$ cat src/rtl/pc_pkg.sv
// Shared next-PC selector definitions: PCSource encodings and default sizing.
package pc_pkg;

    localparam int unsigned PC_WIDTH = 32;
    localparam logic [31:0] PC_RESET_VECTOR = 32'h0000_0000;

    typedef enum logic [1:0] {
        PCSRC_SEQ    = 2'd0,
        PCSRC_BRANCH = 2'd1,
        PCSRC_JUMP   = 2'd2,
        PCSRC_REG    = 2'd3
    } pc_src_e;

endpackage

$ cat src/rtl/mx_pc_source_if.sv
// Bus bundle between the PC control logic (master) and the next-PC selector (slave).
interface mx_pc_source_if #(
    parameter int unsigned WIDTH = pc_pkg::PC_WIDTH
);
    logic [1:0]       PCSource;
    logic [WIDTH-1:0] in0;
    logic [WIDTH-1:0] in1;
    logic [WIDTH-1:0] in2;
    logic [WIDTH-1:0] in3;
    logic [WIDTH-1:0] out;
    logic [WIDTH-1:0] out_q;
    logic [1:0]       sel_q;
    logic             misaligned;

    modport master (
        output PCSource, in0, in1, in2, in3,
        input  out, out_q, sel_q, misaligned
    );

    modport slave (
        input  PCSource, in0, in1, in2, in3,
        output out, out_q, sel_q, misaligned
    );
endinterface

$ cat src/rtl/mx_pc_source_mux4.sv
// Generic 4:1 WIDTH-bit combinational selector; also reused by ALU-source and write-back muxes.
module mx_pc_source_mux4
    import pc_pkg::*;
#(
    parameter int unsigned WIDTH = PC_WIDTH
) (
    input  logic [1:0]       sel,
    input  logic [WIDTH-1:0] d0,
    input  logic [WIDTH-1:0] d1,
    input  logic [WIDTH-1:0] d2,
    input  logic [WIDTH-1:0] d3,
    output logic [WIDTH-1:0] y
);

    // An unknown select in simulation falls to the default arm and passes d0.
    always_comb begin
        y = d0;
        case (sel)
            PCSRC_BRANCH: y = d1;
            PCSRC_JUMP:   y = d2;
            PCSRC_REG:    y = d3;
            default:      y = d0;
        endcase
    end

endmodule

$ cat src/rtl/mx_pc_source.sv
// Next-PC source selector: combinational 4:1 mux, registered debug copy and misalignment flag.
module mx_pc_source
    import pc_pkg::*;
#(
    parameter int unsigned      WIDTH        = PC_WIDTH,
    parameter logic [WIDTH-1:0] RESET_VECTOR = PC_RESET_VECTOR
) (
    input  logic          clk,
    input  logic          rst,
    mx_pc_source_if.slave pc
);

    logic [WIDTH-1:0] out_next;
    logic [WIDTH-1:0] out_q_reg;
    logic [1:0]       sel_q_reg;

    mx_pc_source_mux4 #(
        .WIDTH (WIDTH)
    ) u_mux (
        .sel (pc.PCSource),
        .d0  (pc.in0),
        .d1  (pc.in1),
        .d2  (pc.in2),
        .d3  (pc.in3),
        .y   (out_next)
    );

    always_ff @(posedge clk) begin
        if (rst) begin
            out_q_reg <= RESET_VECTOR;
            sel_q_reg <= PCSRC_SEQ;
        end else begin
            out_q_reg <= out_next;
            sel_q_reg <= pc.PCSource;
        end
    end

    // Only the low two bits matter for word alignment; reset deliberately not involved.
    assign pc.out        = out_next;
    assign pc.misaligned = out_next[1] | out_next[0];
    assign pc.out_q      = out_q_reg;
    assign pc.sel_q      = sel_q_reg;

endmodule

$ cat src/flat_wrapper.sv
// flat-port wrapper written by rule: the top's interface ports become plain ports
module mx_pc_source_flat import pc_pkg::*;
#(
    parameter int unsigned      WIDTH        = PC_WIDTH,
    parameter logic [WIDTH-1:0] RESET_VECTOR = PC_RESET_VECTOR
)
  (clk, rst, pc_PCSource, pc_in0, pc_in1, pc_in2, pc_in3, pc_out, pc_out_q, pc_sel_q, pc_misaligned);
  mx_pc_source_if #(.WIDTH(WIDTH)) pc_i ();
  input  logic clk;
  input  logic rst;
  input wire logic [$bits(pc_i.PCSource)-1:0] pc_PCSource;
  input wire logic [$bits(pc_i.in0)-1:0] pc_in0;
  input wire logic [$bits(pc_i.in1)-1:0] pc_in1;
  input wire logic [$bits(pc_i.in2)-1:0] pc_in2;
  input wire logic [$bits(pc_i.in3)-1:0] pc_in3;
  output wire logic [$bits(pc_i.out)-1:0] pc_out;
  output wire logic [$bits(pc_i.out_q)-1:0] pc_out_q;
  output wire logic [$bits(pc_i.sel_q)-1:0] pc_sel_q;
  output wire logic [$bits(pc_i.misaligned)-1:0] pc_misaligned;
  assign pc_i.PCSource = pc_PCSource;
  assign pc_i.in0 = pc_in0;
  assign pc_i.in1 = pc_in1;
  assign pc_i.in2 = pc_in2;
  assign pc_i.in3 = pc_in3;
  assign pc_out = pc_i.out;
  assign pc_out_q = pc_i.out_q;
  assign pc_sel_q = pc_i.sel_q;
  assign pc_misaligned = pc_i.misaligned;
  mx_pc_source #(.WIDTH(WIDTH), .RESET_VECTOR(RESET_VECTOR)) u_core (.clk(clk), .rst(rst), .pc(pc_i));
endmodule
$ cat config.mk
export PLATFORM = asap7
export DESIGN_NAME = mx_pc_source_flat
export DESIGN_NICKNAME = d
export VERILOG_FILES = /design/src/rtl/pc_pkg.sv /design/src/rtl/mx_pc_source_if.sv /design/src/rtl/mx_pc_source_mux4.sv /design/src/rtl/mx_pc_source.sv /design/src/flat_wrapper.sv
export SDC_FILE = /design/constraint.sdc
export NUM_CORES = 1
export LEC_CHECK = 0
export CORE_MARGIN = 1
export CORE_UTILIZATION = 48
export CORNER = BC
export CTS_CLUSTER_DIAMETER = 15
export DETAILED_ROUTE_END_ITERATION = 8
export DONT_BUFFER_PORTS = 1
export HOLD_SLACK_MARGIN = 5.0
export PLACE_DENSITY = 0.65
export SLEW_MARGIN = 20
export SYNTH_ARGS = -nofsm -noshare
export SYNTH_HDL_FRONTEND = slang
export SYNTH_HIERARCHICAL = 1
export SYNTH_MINIMUM_KEEP_SIZE = 0
export SYNTH_SLANG_ARGS = --single-unit
$ cat constraint.sdc
# times in ps, capacitances in fF
create_clock -name clk -period 226 [get_ports clk]
set_input_delay 45.2 -clock clk [delete_from_list [all_inputs] [get_ports clk]]
set_output_delay 45.2 -clock clk [all_outputs]
set_load 2 [all_outputs]
==> out/metrics.csv, run 1 <==
metric,value,unit
Root Driver,BUFx2,
largest net degree at the start of global routing,130,
global-route wire length before repair,1210,µm
number of diodes,0,
GRT Residual Overflow,0,
Clk pwr share,26.5,%
Syn Area/Cell,0.115,µm²
CTS tree,built,
Yosys top cell by area,DFFHQNx1,
DP Cell Count,396,
Detailed Routing Iterations Pass 1,3,
DP Wirelength,668,µm
Mapped Cells,352,
number of global-route vias before repair,2594,
Sw Share,29.9,%
DIE AREA,125,µm²
Via Count,2612,
hold buffer count at cts,0,
relative slew slack,50.2,%
Cell Rows,33,
GPL Wtd Cong,0.568,
DRC Markers,0,
Post-DRT Antenna Nets,0,
CP cell instances,NAND2x1 > OA211x2 > NOR2x2,
"Seq/Total Area, Yosys",24.4,%
fin cells,404,
CP Data Required Time,181,ps
crit path launch type,input port,
Crit Path Max Fanout,129,
Die W,11.2,µm
CP Capture Type,primary output,
worst-margin pin slew,159,ps
Area Overhead vs Synth,-2.23,%
"Slew Viols, Final",0,
Worst EP arrival,164,ps
pwr/cell area,14600,mW/mm²
htree depth,2,
setup TNS,0,ps
achievable frequency,4.78,GHz
CP max stage cell,NAND2x1,
clock buffer count from CTS,5,
post-route cell area,39.7,µm²
min cycle time layout,209,ps
DP Area,38.9,µm²
Yosys warnings,34,
GR peak layer,M3,
CP max stage delay,30,ps
CORE AREA,81.3,µm²
"FF+latch count, synth",34,
period utilization,92.6,%
Max clock buf depth,2,
M4 global-route usage,6.33,%
GRT M3 Usage,13.3,%
Worst IR Drop VDD,3.90,mV
Comb power frac,30.7,%
max reg flops,32,
GRT Resource Usage Total,7.63,%
Post-CTS Setup Bufs,0,
number of DRC markers in iteration 0,81,
global routing M2 resource utilization,12.9,%
Post-Route WL,830,µm
min-delay worst type,input port to flip-flop,
clk slew on worst S/H paths,24,ps
final net count,469,
top post-synthesis cells by area,"DFFHQNx1, OA211x2, NAND2x1",
Initial Util,49.9,%
Reg power frac,42.9,%
Pint,405,µW
Die Span Y,11.2,µm
vias per inst,6.47,
Sw Pwr,173,µW
Port Buffers,0,
share of cells above drive strength 1,42.0,%
RSZ-0062 raised after global routing,false,
final hold viol count,0,
Mapped Nets,484,
CP Class,input port to primary output,
Final setup viols,0,
Max-Cap Viols,0,
post-synth top area share,24.4,%
status,"finished, final reports clean",
clk sinks,34,
Post-Syn Area,40.6,µm²
drt wl/cell,2.05,µm
CTS resizes,0,
leakage,26.7,nW
post-synth cell types,14,
io pins,199,
[per-layer routing]
metal / routed length [µm] / share of wire, %
M2: 247 / 30
M5: 115 / 14
M3: 315 / 38
M7: 0 / 0
M6: 0 / 0
M4: 152 / 18
[cell families (layout without fill, tap and decap cells)]
family | after synthesis | count (layout) | share of synthesized area (%)
AOI/OAI and AO/OA | 64 | 64 | 18.4
DFF | 34 | 34 | 24.4
buffers and inverters | 123 | 109 | 20.1
and+or+nand+nor | 131 | 131 | 37.1
[path summary, 6_finish.rpt]
path | endpoint | cells past startpoint | slack (ps) | start
setup / recovery | pc_out[20] | 3 | 17 | pc_PCSource[1]
hold / removal | u_core/pc.sel_q[0] | 1 | 14 | pc_PCSource[0]
[layout make-up]
cell class | count | area, µm²
multi-input cells | 195 | 22.5
fillers | 449 | 41.6
well taps | 66 | 1.92
clock buffers | 8 | 0.787
flip-flops and latches | 34 | 9.91
inverters | 100 | 4.45
repair buffers | 1 | 0.0875
[critical path, delay by kind of cell]
kind,cells,cell delay (ps)
and+or+nand+nor,2,43
AOI/OAI and AO/OA,1,26
[power by group through the flow]
stage / clock [mW] / combinational, mW / sequential (mW)
finish: 0.153 / 0.177 / 0.248
global route: 0.163 / 0.185 / 0.249
CTS: 0.155 / 0.179 / 0.248
detailed placement: 0 / 0.178 / 0.256
global placement: 0 / 0.177 / 0.256
floorplan: 0 / 0.205 / 0.256
[cells in the final DEF (no fill, tap or decap), types with 4 or more instances in the layout]
| cell | Yosys | final |
|---|---|---|
| NOR2x2 | 32 | 32 |
| AND2x2 | 4 | 4 |
| DFFHQNx1 | 34 | 34 |
| AND2x4 | 30 | 30 |
| INVx1 | 98 | 98 |
| BUFx2 | 10 | 6 |
| NAND2x1 | 64 | 64 |
| OA211x2 | 64 | 64 |
[stage by stage]
step / power (mW) / utilization (%) / hold WS, ps / setup slack [ps]
4_1_cts: 0.582 / 48.8 / 7.98 / 38.7
6_report: 0.578 / 48.8 / 13.9 / 16.8
5_1_grt: 0.596 / 48.8 / 13.0 / 24.3
3_5_place_dp: 0.434 / 47.9 / 51.6 / 38.7
3_3_place_gp: 0.433 / 47.9 / 50.3 / 40.5
2_1_floorplan: 0.461 / - / 46.3 / 43.9
[synthesized netlist by cell type]
cell / count
INVx1: 98
NAND2x1: 64
OA211x2: 64
DFFHQNx1: 34
NOR2x2: 32
AND2x4: 30
BUFx12f: 10
BUFx2: 10
AND2x2: 4
BUFx3: 2
BUFx8: 1
INVx2: 1
INVx5: 1
OR2x2: 1
Power figures use the tool's default switching activity.
==> run 2, diff against run 1 <==
--- a/config.mk
+++ b/config.mk
@@ -11,8 +11,9 @@
 export CTS_CLUSTER_DIAMETER = 15
 export DETAILED_ROUTE_END_ITERATION = 8
 export DONT_BUFFER_PORTS = 1
+export GPL_TIMING_DRIVEN = 0
 export HOLD_SLACK_MARGIN = 5.0
-export PLACE_DENSITY = 0.65
+export PLACE_DENSITY = 0.68
 export SLEW_MARGIN = 20
 export SYNTH_ARGS = -nofsm -noshare
 export SYNTH_HDL_FRONTEND = slang
==> constraint.sdc (replaced) <==
# times in ps, capacitances in fF
create_clock -name clk -period 180 [get_ports clk]
set_input_delay 36 -clock clk [delete_from_list [all_inputs] [get_ports clk]]
set_output_delay 36 -clock clk [all_outputs]
set_load 2 [all_outputs]
==> run 2 against run 1 <==
Effect of this change:
- sequential cell count did not move
- largest cell class unchanged
- total power grew 28%
- die area stayed put
- final area is 9.3% higher
- highest routed layer unchanged
- critical path depth is 3 higher
- cell count rose by 6.2%
==> out/metrics.csv, run 2 (synthesized netlist as in run 1, its figures left out) <==
metric,value,unit,change
post-layout utilization of the core,53.3,%,was 48.8%
CP Data Required Time,144,ps,was 181 ps
"Slew Viols, Final",0,,unchanged
RSZ-0062 raised after global routing,false,,unchanged
"commonest cells after routing, fill and taps aside","INVx1, NAND2x1, OA211x2",,unchanged
worst-margin pin slew,27.2,ps,was 159 ps
DP Wirelength,783,µm,was 668 µm
GPL Wtd Cong,0.570,,was 0.568
number of DRC markers in iteration 0,69,,was 81
"Buf+Inv Stages, Crit Path",2,,was 0
clk slew on worst S/H paths,23,ps,was 24 ps
Initial Util,49.9,%,unchanged
min-delay worst type,input port to flip-flop,,unchanged
relative slew slack,91.5,%,was 50.2%
max reg flops,32,,unchanged
vias per inst,6.54,,was 6.47
htree depth,2,,unchanged
number of diodes,0,,unchanged
Crit Path Max Fanout,10,,was 129
period utilization,96.1,%,
Cell Rows,33,,unchanged
crit path launch type,input port,,unchanged
DRC Markers,0,,unchanged
final hold slack,9.19,ps,was 13.9 ps
global-route wire length before repair,1410,µm,was 1210 µm
"Top cell by count, worst path",BUFx12f,,
GRT Residual Overflow,0,,unchanged
fill count,459,,was 449
largest net degree at the start of global routing,11,,was 130
io pins,199,,unchanged
Post-Route WL,946,µm,was 830 µm
share of cells above drive strength 1,46.0,%,was 42.0%
Worst IR Drop VDD,3.54,mV,was 3.90 mV
Root Driver,BUFx2,,unchanged
Area Overhead vs Synth,6.82,%,was -2.23%
CP cell instances,BUFx12f > BUFx12f > NAND2x1 > OA211x2 > NOR2x2 > OR2x2,,was NAND2x1 > OA211x2 > NOR2x2
status,"finished, final reports clean",,unchanged
CTS tree,built,,unchanged
"commonest non-fill, non-tap cell in the layout",INVx1,,unchanged
area of the multi-input gates,22.5,µm²,unchanged
Max-Cap Viols,0,,unchanged
Max clock buf depth,2,,unchanged
DIE AREA,125,µm²,unchanged
hold depth,2,,was 1
Die Span Y,11.2,µm,unchanged
Worst EP arrival,137,ps,was 164 ps
Hold EP,u_core/pc.sel_q[0],,unchanged
setup TNS,0,ps,unchanged
GRT Resource Usage Total,9.03,%,was 7.63%
cell family with most CP delay,simple AND/OR/NAND/NOR gates,,unchanged
Port Buffers,0,,unchanged
pwr/cell area,17100,mW/mm²,was 14600 mW/mm²
Hold Crit Start,pc_PCSource[0],,unchanged
leakage,29.9,nW,was 26.7 nW
clk sinks,34,,unchanged
min cycle time layout,173,ps,
CP Capture Type,primary output,,unchanged
final worst setup slack,7.07,ps,was 16.8 ps
drt wl/cell,2.21,µm,was 2.05 µm
Detailed Routing Iterations Pass 1,3,,unchanged
final net count,495,,was 469
CP max stage delay,28,ps,was 30 ps
achievable frequency,5.78,GHz,
Setup WS pre-CTS,7.56,ps,was 38.7 ps
total chip power,741,µW,was 578 µW
Die W,11.2,µm,unchanged
Final setup viols,0,,unchanged
clock buffer count from CTS,5,,unchanged
Via Count,2807,,was 2612
Register Area,9.91,µm²,unchanged
number of global-route vias before repair,2948,,was 2594
final hold viol count,0,,unchanged
CORE AREA,81.3,µm²,unchanged
CP Class,input port to primary output,,unchanged
Post-DRT Antenna Nets,0,,unchanged
CP max stage cell,OA211x2,,was NAND2x1
[run 2: worst max path at each step]
stage	start	to	slack, ps	cells past startpoint
final	pc_PCSource[1]	pc_misaligned	7	6
after floorplan	pc_PCSource[1]	pc_misaligned	16	6
after CTS	pc_PCSource[1]	pc_misaligned	8	6
after global placement	pc_PCSource[1]	pc_misaligned	8	6
after global routing	pc_PCSource[1]	pc_misaligned	4	6
after detailed placement	pc_PCSource[1]	pc_misaligned	8	6
[run 2: what timing repair did]
action,in CTS,in global routing
endpoints found under the setup margin,0,0
endpoints found under the hold margin,4,1
hold buffers,3,1
gates resized for setup,0,0
setup buffers,0,0
[run 2: area by class of cell]
class	instances	share of cell area, %
multi-input combinational	195	52.0
sequential	34	22.9
inverter	100	10.3
buffer	23	8.54
tap	66	4.44
clock buffer	6	1.11
timing repair buffer	4	0.672
clock inverter	1	0.168
[run 2: power breakdown]
part	internal [mW]	switching, mW
registers	0.305	0.00626
clock network	0.0539	0.0968
logic	0.134	0.145
total	0.493	0.248
[run 2: per-stage QoR]
step / cells / area, µm²
final: 429 / 43.4
after global routing: 429 / 43.4
after CTS: 428 / 43.3
after detailed placement: 418 / 42.5
after global placement: 418 / 42.5
after floorplan: 352 / 40.6
[run 2: layer usage]
metal | routed length, µm | part of all wire (%) | vias to the layer above | GRT usage (%)
M1 | - | - | 1081 | -
M2 | 302 | 32 | 1356 | 16.3
M3 | 400 | 42 | 266 | 17.1
M4 | 145 | 15 | 104 | 6.30
M5 | 96 | 10 | 0 | 4.92
M6 | 0 | 0 | 0 | 0
M7 | 0 | 0 | - | 0
